`config.mk`:
```
export PLATFORM = asap7
export DESIGN_NAME = dcache_banked_array
export DESIGN_NICKNAME = d
export VERILOG_FILES = /design/src/rtl/dcache_array_pkg.sv /design/src/rtl/dcache_way_bank.sv /design/src/rtl/dcache_banked_array.sv
export SDC_FILE = /design/constraint.sdc
export NUM_CORES = 1
export LEC_CHECK = 0
export ABC_AREA = 1
export BUFFER_PORTS_ARGS = -buffer_cell BUFx2_ASAP7_75t_R
export CORE_ASPECT_RATIO = 2
export CORE_MARGIN = 0.5
export CORE_UTILIZATION = 55
export CORNER = WC
export CTS_CLUSTER_DIAMETER = 20
export DETAILED_ROUTE_END_ITERATION = 12
export GPL_TIMING_DRIVEN = 0
export PLACE_DENSITY = 0.82
export SYNTH_ARGS = -nofsm -noshare
export SYNTH_HDL_FRONTEND = slang
export SYNTH_SLANG_ARGS = --single-unit
```
`constraint.sdc`:
```
# times in ps, capacitances in fF
create_clock -name clk -period 660 [get_ports clk]
set_input_delay 198 -clock clk [delete_from_list [all_inputs] [get_ports clk]]
set_output_delay 198 -clock clk [all_outputs]
set_load 2 [all_outputs]
```
`src/rtl/dcache_array_pkg.sv`:
```
// Shared types and helpers for the dcache banked register array.
// lane_merge is used by both the bank write path and the forwarding mux.
package dcache_array_pkg;

    typedef enum logic {
        CLEAR = 1'b0,
        READY = 1'b1
    } state_e;

    // Upper bound on entry width handled by lane_merge; callers size-cast in and out.
    localparam int MAX_WIDTH = 1024;

    function automatic logic [MAX_WIDTH-1:0] lane_merge(
        input logic [MAX_WIDTH-1:0] old_val,
        input logic [MAX_WIDTH-1:0] new_val,
        input logic [MAX_WIDTH-1:0] mask,
        input int                   gran
    );
        logic [MAX_WIDTH-1:0] merged;
        for (int i = 0; i < MAX_WIDTH; i++) begin
            merged[i] = mask[i/gran] ? new_val[i] : old_val[i];
        end
        return merged;
    endfunction

endpackage

```
`src/rtl/dcache_way_bank.sv`:
```
// One way of the dcache array: NUM_SETS entries with lane-masked writes
// and a write-to-read forwarding mux on the read side.
module dcache_way_bank
    import dcache_array_pkg::*;
#(
    parameter int S_INDEX = 3,
    parameter int WIDTH   = 32,
    parameter int GRAN    = 8,
    localparam int LANES    = WIDTH / GRAN,
    localparam int NUM_SETS = 2 ** S_INDEX
) (
    input  logic               clk,
    input  logic               we,
    input  logic [S_INDEX-1:0] windex,
    input  logic [LANES-1:0]   wmask,
    input  logic [WIDTH-1:0]   datain,
    input  logic [S_INDEX-1:0] rindex,
    output logic [WIDTH-1:0]   fwd
);

    logic [WIDTH-1:0] mem_q [NUM_SETS];
    logic [WIDTH-1:0] mem_d [NUM_SETS];
    logic [WIDTH-1:0] merged;

    assign merged = WIDTH'(lane_merge(MAX_WIDTH'(mem_q[windex]), MAX_WIDTH'(datain),
                                      MAX_WIDTH'(wmask), GRAN));

    always_comb begin
        mem_d = mem_q;
        if (we) begin
            mem_d[windex] = merged;
        end
    end

    // NOTE: storage has no reset; the top's clear sweep initialises every entry over NUM_SETS cycles.
    always_ff @(posedge clk) begin
        mem_q <= mem_d;
    end

    // On a same-set write, merged already holds stored lanes for the unmasked bits.
    assign fwd = (we && (rindex == windex)) ? merged : mem_q[rindex];

endmodule

```
`src/rtl/dcache_banked_array.sv`:
```
// Multi-way dcache register array: WAYS banks, post-reset clear sweep,
// optional registered read port with hold, and write-to-read forwarding.
module dcache_banked_array
    import dcache_array_pkg::*;
#(
    parameter int               S_INDEX   = 3,
    parameter int               WIDTH     = 32,
    parameter int               WAYS      = 2,
    parameter int               GRAN      = 8,
    parameter int               REG_READ  = 1,
    parameter logic [WIDTH-1:0] CLEAR_VAL = '0,
    localparam int LANES    = WIDTH / GRAN,
    localparam int NUM_SETS = 2 ** S_INDEX
) (
    input  logic                  clk,
    input  logic                  rst,
    output logic                  busy,
    input  logic                  read,
    input  logic [S_INDEX-1:0]    rindex,
    output logic [WAYS*WIDTH-1:0] dataout,
    input  logic [WAYS-1:0]       load,
    input  logic [S_INDEX-1:0]    windex,
    input  logic [LANES-1:0]      wmask,
    input  logic [WIDTH-1:0]      datain
);

    state_e             state_q, state_d;
    logic [S_INDEX-1:0] cnt_q, cnt_d;

    always_comb begin
        state_d = state_q;
        cnt_d   = cnt_q;
        if (rst) begin
            state_d = CLEAR;
            cnt_d   = '0;
        end else if (state_q == CLEAR) begin
            cnt_d = cnt_q + S_INDEX'(1);
            if (cnt_q == S_INDEX'(NUM_SETS - 1)) begin
                state_d = READY;
            end
        end
    end

    // NOTE: reset is synchronous, so it is folded into the next-state logic rather than the sensitivity list.
    always_ff @(posedge clk) begin
        state_q <= state_d;
        cnt_q   <= cnt_d;
    end

    logic clearing;
    logic active;

    assign busy     = rst || (state_q == CLEAR);
    assign clearing = !rst && (state_q == CLEAR);
    assign active   = !busy;

    // The sweep borrows each bank's write port with a full mask.
    logic [S_INDEX-1:0]    bank_windex;
    logic [LANES-1:0]      bank_wmask;
    logic [WIDTH-1:0]      bank_datain;
    logic [WAYS*WIDTH-1:0] fwd_all;

    assign bank_windex = clearing ? cnt_q : windex;
    assign bank_wmask  = clearing ? '1 : wmask;
    assign bank_datain = clearing ? CLEAR_VAL : datain;

    for (genvar w = 0; w < WAYS; w++) begin : g_way
        logic bank_we;
        assign bank_we = clearing || (active && load[w]);

        dcache_way_bank #(
            .S_INDEX(S_INDEX),
            .WIDTH  (WIDTH),
            .GRAN   (GRAN)
        ) u_bank (
            .clk   (clk),
            .we    (bank_we),
            .windex(bank_windex),
            .wmask (bank_wmask),
            .datain(bank_datain),
            .rindex(rindex),
            .fwd   (fwd_all[w*WIDTH +: WIDTH])
        );
    end

    if (REG_READ != 0) begin : g_reg_read
        logic [WAYS*WIDTH-1:0] dout_q, dout_d;

        // Without a read strobe the register holds, even if its set is rewritten.
        always_comb begin
            dout_d = dout_q;
            if (rst) begin
                dout_d = '0;
            end else if (active && read) begin
                dout_d = fwd_all;
            end
        end

        always_ff @(posedge clk) begin
            dout_q <= dout_d;
        end

        assign dataout = busy ? '0 : dout_q;
    end else begin : g_comb_read
        logic unused_read;
        assign unused_read = read;
        assign dataout     = busy ? '0 : fwd_all;
    end

endmodule

```
# Yosys cells after proc, flatten, opt, wreduce, memory -nomap -nowiden
# Cells that the tools add are included.
# classes
addsub	1
magnitude_cmp	3
n_eq_ne	2
muxes	88
bitwise_logic	3
n_reduce_logical	12
# op_table
op	count
bitwise mux 256 bit	2
binary-select mux 32 bit (select 3 bit)	4
two-way mux 32 bit	12
demux 32 bit (select 3 bit)	1
two-way mux 1 bit	66
two-way mux 64 bit	1
greater-or-equal comparator 4 bit, second input constant	2
inverter 3 -> 4 bit	2
logical AND 1 bit	7
less-than comparator 4 x 1 -> 1 bit, second input constant	1
two-way mux 4 bit	1
adder 3 x 1 -> 3 bit, second input constant	1
equality test 3 bit	1
equality test 3 bit, second input constant	1
logical OR 1 bit	3
two-way mux 3 bit	1
zero test 1 bit	2
inverter 1 bit	1
# word_totals
register_bits	580
inputBits	47
output_inout_bits	65

# Longest topological paths before layout
# Gate-level depths: netlist (run 1).
# depth
word_depth	9
ltp_mapped	14
ltp_nobuf	11

# Hierarchy
# From an unflattened synthesis (run 1), not the netlist that was laid out.
# unflattened
cells_unflattened	4900
area_unflattened_um2	581.932
# modules_own_cells
mod	n_inst	cells_each	area_each_um2	seq_area_each_um2
dcache_way_bank	2	2172	257.118	74.650
dcache_banked_array	1	556	67.695	19.829

# Worst setup path before layout (run 1)
# OpenSTA, ideal clock, no wires.
# synth_path
path_type	input to output
start	input rst
end	output dataout[54]
arrival_ps	424.9
slack_ps	37.1
path_stages	6
path_buffers	3
path_cell_list	BUFx6f -> INVx3 -> NAND2x1 -> BUFx2 -> BUFx2 -> NOR2x1
# synth_between
elab_chain_len	2
# synth_rtl
element	line_no	text
start: declaration	dcache_banked_array.sv:16	input logic rst,
logical OR 1 bit	dcache_banked_array.sv:53	assign busy = rst || (state_q == CLEAR);
via busy	dcache_banked_array.sv:17	output logic busy,
two-way mux 64 bit	dcache_banked_array.sv:103	assign dataout = busy ? '0 : dout_q;
end: declaration	dcache_banked_array.sv:20	output logic [WAYS*WIDTH-1:0] dataout,
# The timed path passes the listed nets, and every way through them passes these cells.

# Worst setup path after layout (run 1)
# layout_path
start	register state_q
end	register g_reg_read.dout_q[33]
# layout_between
elab_chain_len	9
word_cells_on_any_way	18
# layout_rtl
element	line_no	text
start: declaration	dcache_banked_array.sv:27	state_e state_q, state_d;
start signal: assignment	dcache_banked_array.sv:46	state_q <= state_d;
inverter 1 bit *	dcache_banked_array.sv:53, dcache_banked_array.sv:54	
logical AND 1 bit	dcache_banked_array.sv:54	assign clearing = !rst && (state_q == CLEAR);
two-way mux 3 bit	dcache_banked_array.sv:63	assign bank_windex = clearing ? cnt_q : windex;
inverter 3 -> 4 bit (not written as such)	dcache_way_bank.sv:25	assign merged = WIDTH'(lane_merge(MAX_WIDTH'(mem_q[windex]), MAX_WIDTH'(datain),
binary-select mux 32 bit (select 3 bit)	dcache_way_bank.sv:25	
two-way mux 32 bit (not written as such) (2 in a row)	dcache_way_bank.sv:25	
two-way mux 1 bit	dcache_array_pkg.sv:21	merged[i] = mask[i/gran] ? new_val[i] : old_val[i];
two-way mux 32 bit	dcache_way_bank.sv:41	assign fwd = (we && (rindex == windex)) ? merged : mem_q[rindex];
end signal: assignment	dcache_banked_array.sv:100	dout_q <= dout_d;
end: declaration	dcache_banked_array.sv:87	logic [WAYS*WIDTH-1:0] dout_q, dout_d;
# Mark *: on every way between the ends. The rest lies on a longest branch, timed or not. The select of a mux whose other input is x is not followed.
# A chain may end at the register's enable or synchronous reset.

==> reports/results.ini, run 1 <==
[timing]
finalHoldViolations=0
fin_ws_ps=-0.0238
period_share_pct=100
drv_slew=0
slew-limit-headroom_pct=44.4
tightest_slew_ps=178
setup_viol=1
skew_ps=14.7
fmax_mhz=1520
hold_slack_ps=110
min_period_ps=660

[finish]
layout.nets=4469
layout-drive-gt1-share_pct=14.0
final_area_um2=576
antenna-diode-count=0
synthToLayoutAreaGrowth_pct=6.48

[drt]
drt_iter0_markers=750
m4WireLength_um=2880
dr.pass1.iters=5
postRouteWirelength_um=16600
ant_nets=0
wl_per_cell_um=3.48
num_vias=42500
routed-wl-m3_um=8070
route.detailed.drc=0
via_per_inst=8.91
drt-m2-wl_um=4690

[logic_synthesis]
synth_warnings=1
synth_area_um2=541
synth_cell_types=26
synth.avg_cell_area_um2=0.126
synth_seq_area_share_pct=31.3
syn_inst=4278
syn_nets=4325
synth_seq_cells=580

[pwr]
seq_power_share_pct=47.2
internal-power_mw=2.14
power.density_nw_per_um2=5640
p_comb_share_pct=31.0
switching_share_pct=33.8
clockPowerShare_pct=21.8
p_sw_mw=1.10
ir_drop_mv=5.50
cellLeakagePower_nw=6730

[place]
port_buffers=106
pre_cts_ws_ps=-110
place_area_um2=558
dp_hpwl_um=12300
place_congestion=0.666

[critical_path]
worstPathArrival_ps=769
path_class=flip-flop to flip-flop
setup.worst_path.end_class=flip-flop
worst_ep_required_time_ps=769
startpoint_type=flip-flop
cp_max_fo=10

[clock_network]
cts_buffers=30
cts_tree=done
root_buffer=BUFx16f
path_clk_slew_ps=24
ctsHoldBuffers=0
clkLatencyLatePin_ps=129
clock_sinks=580
clock_path_buffers=3
cts_max_level=1

[die]
io_pins=112
dieWidth_um=23.2
die_y_um=45.3
dieArea_um2=1050
core_area_um2=978
core.rowCount=164
floorplan.initialDensity_pct=55.3

[global_route]
globalRoute.totalOverflow=0
grt_pass1_wl_um=23500
grt_usage_pct=18.6
grt_start_max_net_pins=26
grt_pass1_vias=37700

[run_status]
violations=negative setup slack
status=finished, violations left

[hold_path]
hold_class=flip-flop to flip-flop

[flow_run]
drv_cap=0

-- Yosys cell counts --
library cell    n  area share (%)
AND3x1         42            0.68
BUFx4           4           0.076
DFFHQNx1      580              31
AO21x1        884              14
NOR3x1        257             7.6
INVx3           3           0.040
XOR2x2          3           0.089
INVx1         110            0.89
BUFx6f          6            0.16
AO32x1          1           0.022
BUFx12f        25             1.2
NAND3x2         2            0.11
INVx4           2           0.032
AOI21x1       657              14
BUFx4f         13            0.28
OAI21x1       385             8.3
NOR2x1        759              12
BUFx3          29            0.47
NAND2x2         5            0.13
NAND2x1        74             1.2
AND2x2         16            0.26
NOR2x2          2           0.054
BUFx2         344             4.6
OR3x1          18            0.29
OA22x2          1           0.027
AO22x1         56             1.4
-- state kept, by name, indices dropped and copies added (netlist names) --
signal and cells:
cnt_q 3, g_reg_read.dout_q 64, g_way.u_bank.mem_q 512, state_q 1
-- timing repair --
item / CTS / global route
resized for setup: 18 / 7
pin swaps: 0 / 1
cloned: 0 / 0
endpoints found under the setup margin: 70 / 43
setup buffers: 3 / 3
-- worst max-delay path, stage by stage, from the launching register on --
cell and delay (ps):
DFFHQNx1 95, INVx4 30, NOR3x1 60, BUFx2 92, BUFx2 102, NOR3x1 43, OAI21x1 27, AOI21x1 24
NOR2x1 25, OAI21x1 47, OAI21x1 65, AOI21x1 25
-- kinds of logic after synthesis --
group                  share of synthesized area, %
AO/OA/AOI/OAI                                  38.2
flip-flops                                     31.3
AND/OR/NAND/NOR                                22.6
XOR/XNOR                                     0.0890
buffers and inverters                          7.80
-- final cells by class --
type	instances	area, um2
Sequential cell	580	169
Clock inverter	9	1.24
Buffer	421	37.5
Fill cell	4771	402
Multi-Input combinational cell	3162	329
Timing Repair Buffer	112	8.25
Clock buffer	46	15.4
Inverter	115	5.21
Tap cell	328	9.56
-- placed cells by master, fill, tap and decap left out, types with 11 or more instances in the layout --
cell type    n
BUFx4f      19
AND3x1      42
NOR2x1     759
OR3x1       18
NOR3x1     257
NAND2x1     73
AO21x1     884
BUFx12f     25
AOI21x1    657
AND2x2      16
BUFx24      29
AO22x1      56
DFFHQNx1   580
BUFx6f      11
OAI21x1    385
BUFx3       34
INVx1      110
BUFx2      449
-- per-stage QoR --
stage          utilization [%]  std cells  total power, mW  setup TNS, ps
4_1_cts                   58.8       4770             3.22              0
2_1_floorplan                -       4278             2.39              0
5_1_grt                   58.9       4773             3.31         -0.468
6_report                  58.9       4773             3.25        -0.0238
3_3_place_gp              57.0       4712             2.51         -31220
3_5_place_dp              57.0       4712             2.54         -34354
-- routing by layer --
layer	part of all wire, %	GRT usage, %	up-vias
M7	0.43	0.557	-
M6	0.18	0.0122	12
M1	-	-	15000
M2	28	38.5	22800
M5	5.3	6.27	42
M4	17	7.53	545
M3	49	38.1	4188
-- power groups by stage --
stage,logic (mW),registers [mW],clock network (mW)
2_1_floorplan,0.871,1.52,0
3_3_place_gp,0.968,1.55,0
3_5_place_dp,0.984,1.55,0
4_1_cts,0.988,1.53,0.703
5_1_grt,1.04,1.55,0.726
6_report,1.01,1.53,0.710
-- path summary, 6_finish.rpt --
path                         startpoint                     to  slack (ps)  cells past startpoint
hold reg to reg   g_reg_read.dout_q[17]  g_reg_read.dout_q[17]         110                      3
hold / removal    g_reg_read.dout_q[17]  g_reg_read.dout_q[17]         110                      3
setup reg to reg                state_q  g_reg_read.dout_q[33]       -0.02                     11
setup / recovery                state_q  g_reg_read.dout_q[33]       -0.02                     11
(Power assumes the default switching activity.)
==> run 2: changes to the inputs <==
--- a/config.mk
+++ b/config.mk
@@ -8,12 +8,12 @@
 export ABC_AREA = 1
 export BUFFER_PORTS_ARGS = -buffer_cell BUFx2_ASAP7_75t_R
 export CORE_ASPECT_RATIO = 2
-export CORE_MARGIN = 0.5
+export CORE_MARGIN = 2
 export CORE_UTILIZATION = 55
 export CORNER = WC
 export CTS_CLUSTER_DIAMETER = 20
+export CTS_CLUSTER_SIZE = 24
 export DETAILED_ROUTE_END_ITERATION = 12
-export GPL_TIMING_DRIVEN = 0
 export PLACE_DENSITY = 0.82
 export SYNTH_ARGS = -nofsm -noshare
 export SYNTH_HDL_FRONTEND = slang
==> run 2 against run 1 <==
Compared with the run above:
- the flow now finishes without violations
- critical path type is now flip-flop to output port
- hold slack improved by 0.17 ps
- sequential share of layout area increased by 0.19 points
- setup slack improved by 21 ps
- sequential power about the same
- flip-flop and latch count unchanged
- clock skew decreased by 1.7 ps
- non-clock buffer count decreased by 97
- total power decreased by 3.6%
- via count decreased by 6.8%
- routed wire length decreased by 17%
==> reports/results.ini, run 2 (synthesized netlist as in run 1, its figures left out) <==
[finish]
final_common_cell=AO21x1
layout-drive-gt1-share_pct=11.7
top_register=g_way.u_bank.mem_q
post-route-util_pct=58.8
fillerInstances=4977
largest_reg_flops=512
final_cells=4649
reg_top3=g_way.u_bank.mem_q (512), g_reg_read.dout_q (64), cnt_q (3)
synthToLayoutAreaGrowth_pct=5.81
antenna-diode-count=0
layout.nets=4370
layout_common_cells=AO21x1 (884), NOR2x1 (759), AOI21x1 (657), DFFHQNx1 (580), OAI21x1 (385)

[critical_path]
setup.worst_path.end_class=output port
startpoint_type=flip-flop
path_delay_family=buffers and inverters
cp_max_fo=24
worst_ep_required_time_ps=462
path_class=flip-flop to output port
slowest_delay_ps=96
crit_buf_inv=3
worstPathArrival_ps=441
path_cells=INVx4 -> NAND2x1 -> BUFx5 -> NOR2x1 -> BUFx2
cp_slowest_cell=DFFHQNx1

[clock_network]
cts_max_level=1
cts_buffers=28
cts_tree=done
ctsHoldBuffers=0
clkLatencyLatePin_ps=122
path_clk_slew_ps=24
clock_path_buffers=3
clock_sinks=580
root_buffer=BUFx16f

[flow_run]
drv_cap=0

[global_route]
grt_pass1_wl_um=20700
globalRoute.totalOverflow=0
grt_pass1_vias=36500
grt_start_max_net_pins=72
grt_usage_pct=12.9

[die]
dieArea_um2=1260
dieWidth_um=26.2
io_pins=112
die_y_um=48.3
floorplan.initialDensity_pct=55.6
core.rowCount=163
core_area_um2=972

[timing]
period_share_pct=96.8
setup_viol=0
tightest_slew_ps=265
drv_slew=0
tns_ps=0
slew-limit-headroom_pct=17.2
finalHoldViolations=0
hold_slack_ps=110
fmax_mhz=1570
min_period_ps=639
skew_ps=13.0
rsz0062_at_grt=yes

[drt]
route.detailed.drc=0
dr.pass1.iters=4
drt-m2-wl_um=4180
routed-wl-m3_um=7610
m4WireLength_um=1540
ant_nets=0
drt_iter0_markers=640
postRouteWirelength_um=13900
num_vias=39600
wl_per_cell_um=2.99
via_per_inst=8.52

[hold_path]
hold_class=flip-flop to flip-flop

[run_status]
status=complete, no violations

[pwr]
ir_drop_mv=5.01
fin_total_pwr_mw=3.13
power.density_nw_per_um2=5470
cellLeakagePower_nw=6890

[place]
port_buffers=111
place_congestion=0.624
dp_hpwl_um=9800
dp_cells=4618

==> run 2: cell types whose count changed in the layout (fill, tap and decap cells not counted), moves of 5 or more <==
| cell | before | now |
|---|---|---|
| INVx3 | 8 | 1 |
| BUFx12f | 25 | 0 |
| BUFx3 | 34 | 62 |
| BUFx6f | 11 | 156 |
| BUFx2 | 449 | 185 |
| BUFx10 | 5 | 0 |
| BUFx5 | 0 | 30 |
| BUFx4f | 19 | 1 |
==> run 2: power breakdown <==
| group | internal [mW] | leakage (nW) | switching [mW] | total [mW] |
|---|---|---|---|---|
| clock network | 0.338 | 284 | 0.275 | 0.613 |
| registers | 1.24 | 1640 | 0.295 | 1.53 |
| logic | 0.500 | 4970 | 0.479 | 0.983 |
| total | 2.07 | 6890 | 1.05 | 3.13 |
==> run 2: layout make-up <==
| cell class | count | area (um2) | share of cell area, % |
|---|---|---|---|
| multi-input combinational | 3162 | 329 | 57.6 |
| sequential | 580 | 169 | 29.6 |
| clock buffer | 29 | 12.3 | 2.16 |
| clock inverter | 1 | 0.437 | 0.0765 |
| tap | 326 | 9.51 | 1.66 |
| inverter | 115 | 5.61 | 0.981 |
| timing repair buffer | 436 | 45.5 | 7.96 |
==> run 2: what timing repair did <==
item                                   4_1_cts  5_1_grt
pin swaps                                    0        0
endpoints found under the hold margin        0        0
resized for setup                            0        1
setup buffers                                1        0
setup endpoints to repair                   59       15
==> run 2: worst paths after layout <==
path	depth (start not counted)	endpoint	slack (ps)	from
min	3	g_reg_read.dout_q[43]	110	g_reg_read.dout_q[43]
max	5	dataout[19]	21	state_q
max reg2reg	12	g_reg_read.dout_q[51]	80	state_q
min reg2reg	3	g_reg_read.dout_q[43]	110	g_reg_read.dout_q[43]
==> run 2: metrics by stage <==
stage                     instance area, um2  setup slack, ps
after global routing                     572            -2.67
after floorplan                          541             37.1
final                                    572             21.2
after CTS                                572             2.83
after detailed placement                 559            -15.0
after global placement                   559            -12.9
==> run 2: layer usage <==
metal	up-vias	global-route usage [%]	part of all wire (%)
M7	-	0.135	0.12
M1	14700	-	-
M2	21800	26.3	30
M5	9	3.30	3.8
M3	2738	30.1	55
M4	295	1.88	11
M6	7	0.0245	0.014
==> run 2: worst reg2reg max path: stages, from the launching register on <==
cell and delay [ps]:
DFFHQNx1 97, BUFx2 51, AOI21x1 28, BUFx6f 44
INVx11 36, BUFx6f 58, AOI21x1 54, OAI21x1 20
AOI21x1 24, NOR2x1 26, OAI21x1 59, OAI21x1 31
AOI21x1 21
==> run 3: changes to the inputs <==
--- a/config.mk
+++ b/config.mk
@@ -5,9 +5,8 @@
 export SDC_FILE = /design/constraint.sdc
 export NUM_CORES = 1
 export LEC_CHECK = 0
-export ABC_AREA = 1
 export BUFFER_PORTS_ARGS = -buffer_cell BUFx2_ASAP7_75t_R
-export CORE_ASPECT_RATIO = 2
+export CORE_ASPECT_RATIO = 0.5
 export CORE_MARGIN = 2
 export CORE_UTILIZATION = 55
 export CORNER = WC
==> run 3 against run 2 <==
Compared with the run above:
- first-iteration DRC count increased by 95%
- critical endpoint is now dataout[40]
- clock power decreased by 16%
- clock-buffer cell count increased by 8
- total power decreased by 9.4%
- synthesized cell count decreased by 9.1%
- area after synthesis decreased by 12%
- final cell count decreased by 9.9%
- combinational power decreased by 7.3%
- global-route usage increased by 0.48 points
- fmax decreased by 2.3%
==> reports/results.ini, run 3 <==
[flow_run]
drv_cap=0

[pwr]
clockPowerShare_pct=18.0
switching_share_pct=30.9
cellLeakagePower_nw=6280
ir_drop_mv=2.29
internal-power_mw=1.95
p_sw_mw=0.878
p_comb_share_pct=32.1
power.density_nw_per_um2=5590
seq_power_share_pct=49.9

[global_route]
globalRoute.totalOverflow=0
grt_usage_pct=13.4
grt_start_max_net_pins=67
grt_pass1_wl_um=19200
grt_pass1_vias=33600

[die]
dieArea_um2=1130
dieWidth_um=45.6
die_y_um=24.8
core_area_um2=852
core.rowCount=76
io_pins=112
floorplan.initialDensity_pct=55.8

[clock_network]
cts_max_level=1
clock_path_buffers=3
root_buffer=BUFx8
clock_sinks=580
cts_tree=done
cts_buffers=28
clkLatencyLatePin_ps=155
ctsHoldBuffers=0
path_clk_slew_ps=28

[timing]
drv_slew=0
finalHoldViolations=0
setup_viol=0
fin_ws_ps=6.16
min_period_ps=654
rsz0062_at_grt=yes
slew-limit-headroom_pct=21.1
period_share_pct=99.1
fmax_mhz=1530
tightest_slew_ps=253
skew_ps=17.6

[critical_path]
cp_slowest_cell=DFFHQNx2
r2r_cells=10
worstPathArrival_ps=456
regToRegSetupSlack_ps=11
cp_max_fo=7
path_cells=NOR2x2 -> BUFx6f -> BUFx6f -> INVx1 -> BUFx6f -> NOR2x1 -> BUFx3
crit_buf_inv=5
path_class=flip-flop to output port
path_delay_family=buffers and inverters
slowest_delay_ps=111
r2r-end=g_reg_read.dout_q[27]
setup.worst_path.end_class=output port
worst_ep_required_time_ps=462
startpoint_type=flip-flop
cp_common_cell=BUFx6f
regToRegStartpoint=state_q

[drt]
route.detailed.drc=0
via_per_inst=9.18
dr.pass1.iters=7
wl_per_cell_um=3.17
postRouteWirelength_um=13300
drt_iter0_markers=1246
ant_nets=0
num_vias=38400

[logic_synthesis]
synth_area_um2=476
synth.avg_cell_area_um2=0.122
synth_seq_area_share_pct=35.5
yosysTopAreaCellShare_pct=35.5
synth_top_flop_cell=DFFHQNx1
synth_cell_types=42
syn_inst=3887
syn_nets=3934
synth_common_cells=DFFHQNx1 (580), AO21x1 (499), NAND2x1 (415), INVx1 (344), BUFx2 (310)
yosys-top-cells-area=DFFHQNx1 (36%), AO21x1 (9.2%), NAND2x1 (7.6%), OA211x2 (6.8%), OA21x2 (5.8%)
synth_warnings=1
yosysTopAreaCell=DFFHQNx1
yosysMostFrequentCell=DFFHQNx1
async_flop_share_pct=0
synth_seq_cells=580

[finish]
layout-drive-gt1-share_pct=33.6
synthToLayoutAreaGrowth_pct=6.69
layout_common_cells=DFFHQNx1 (579), AO21x1 (495), NAND2x1 (415), INVx1 (341), OA211x2 (277)
layout.nets=4036
largest_reg_flops=512
final_common_cell=DFFHQNx1
antenna-diode-count=0
top_register=g_way.u_bank.mem_q
reg_top3=g_way.u_bank.mem_q (512), g_reg_read.dout_q (64), cnt_q (3)
post-route-util_pct=59.6

[hold_path]
hold_class=flip-flop to flip-flop
min_path_cells=2
min_from=g_way[0].u_bank.mem_q[88]
worstHoldEndpoint=g_way[0].u_bank.mem_q[88]

[place]
place_congestion=0.618
port_buffers=111
pre_cts_ws_ps=-38.5
dp_hpwl_um=9060

[run_status]
status=complete, no violations

==> run 3: changes by cell type in the layout (fill, tap and decap cells not counted), sizes merged, moves of 110 or more <==
cell	previous run	this run
AOI21	657	24
NOR2	761	203
AO21	884	499
NAND2	79	416
OAI21	385	76
OA211	0	277
OA21	0	271
NOR3	257	1
INV	115	347
AND2	16	226
AO221	0	142
OR3	18	128
==> run 3: final cells by class <==
| class | count | area [um2] |
|---|---|---|
| Sequential cell | 580 | 169 |
| Multi-Input combinational cell | 2605 | 265 |
| Clock inverter | 2 | 0.816 |
| Timing Repair Buffer | 427 | 42.5 |
| Fill cell | 4171 | 344 |
| Inverter | 347 | 15.4 |
| Tap cell | 191 | 5.57 |
| Clock buffer | 37 | 9.20 |
==> run 3: worst max-delay path by stage <==
stage,from,endpoint,slack [ps],cells past startpoint
3_5_place_dp,rst,g_reg_read.dout_q[19],-38,9
5_1_grt,state_q,dataout[34],-6,6
2_1_floorplan,rst,dataout[13],5,6
4_1_cts,state_q,dataout[26],-1,5
3_3_place_gp,rst,g_reg_read.dout_q[19],-31,9
6_report,state_q,dataout[40],6,7
==> run 3: power groups by stage <==
stage	Clock, mW	Sequential (mW)	Combinational, mW
3_5_place_dp	0	1.44	0.893
6_report	0.512	1.41	0.911
3_3_place_gp	0	1.44	0.877
4_1_cts	0.505	1.41	0.898
2_1_floorplan	0	1.41	0.785
5_1_grt	0.527	1.43	0.946
==> run 3: kinds of logic (layout without fill, tap and decap cells) <==
kind of cell	count (synthesis)	count (layout)	share of synthesized area (%)
AO/OA/AOI/OAI	1482	1482	34.7
AND/OR/NAND/NOR	1121	1121	20.8
buffers and inverters	702	813	8.90
flip-flops	580	580	35.5
XOR/XNOR	2	2	0.0674
==> run 3: per-layer routing <==
metal	routed length [um]	part of all wire [%]	track usage [%]	vias up
M1	-	-	-	13700
M2	4030	30	31.2	20300
M3	6150	46	26.6	3941
M4	2580	19	4.39	454
M5	499	3.8	2.92	12
M6	9	0.068	0.0696	4
M7	1	0.0075	0.0149	-
==> run 3: worst register-to-register path: stages (launching register included) <==
cell and delay (ps):
DFFHQNx2 102, BUFx2 63, INVx4 44, OR3x1 73, NAND2x1 65, BUFx5 74
BUFx6f 48, OAI21x1 14, AO221x1 44, OA21x2 55, AO221x1 54
==> run 3: metrics by stage <==
step           hold WS (ps)  cells  power, mW  TNS [ps]  cell area, um2
5_1_grt                 100   4189       2.90     -61.0             508
3_5_place_dp           97.3   4141       2.33    -10438             496
6_report               97.4   4189       2.84         0             508
2_1_floorplan          95.5   3887       2.20         0             476
4_1_cts                98.2   4183       2.81     -1.22             506
3_3_place_gp           97.3   4141       2.31     -7175             496
==> run 3: timing repair <==
action | CTS | global route
pin swaps | 0 | 5
gates resized for setup | 8 | 22
setup endpoints to repair | 65 | 59
cloned | 0 | 2
setup buffers | 3 | 5
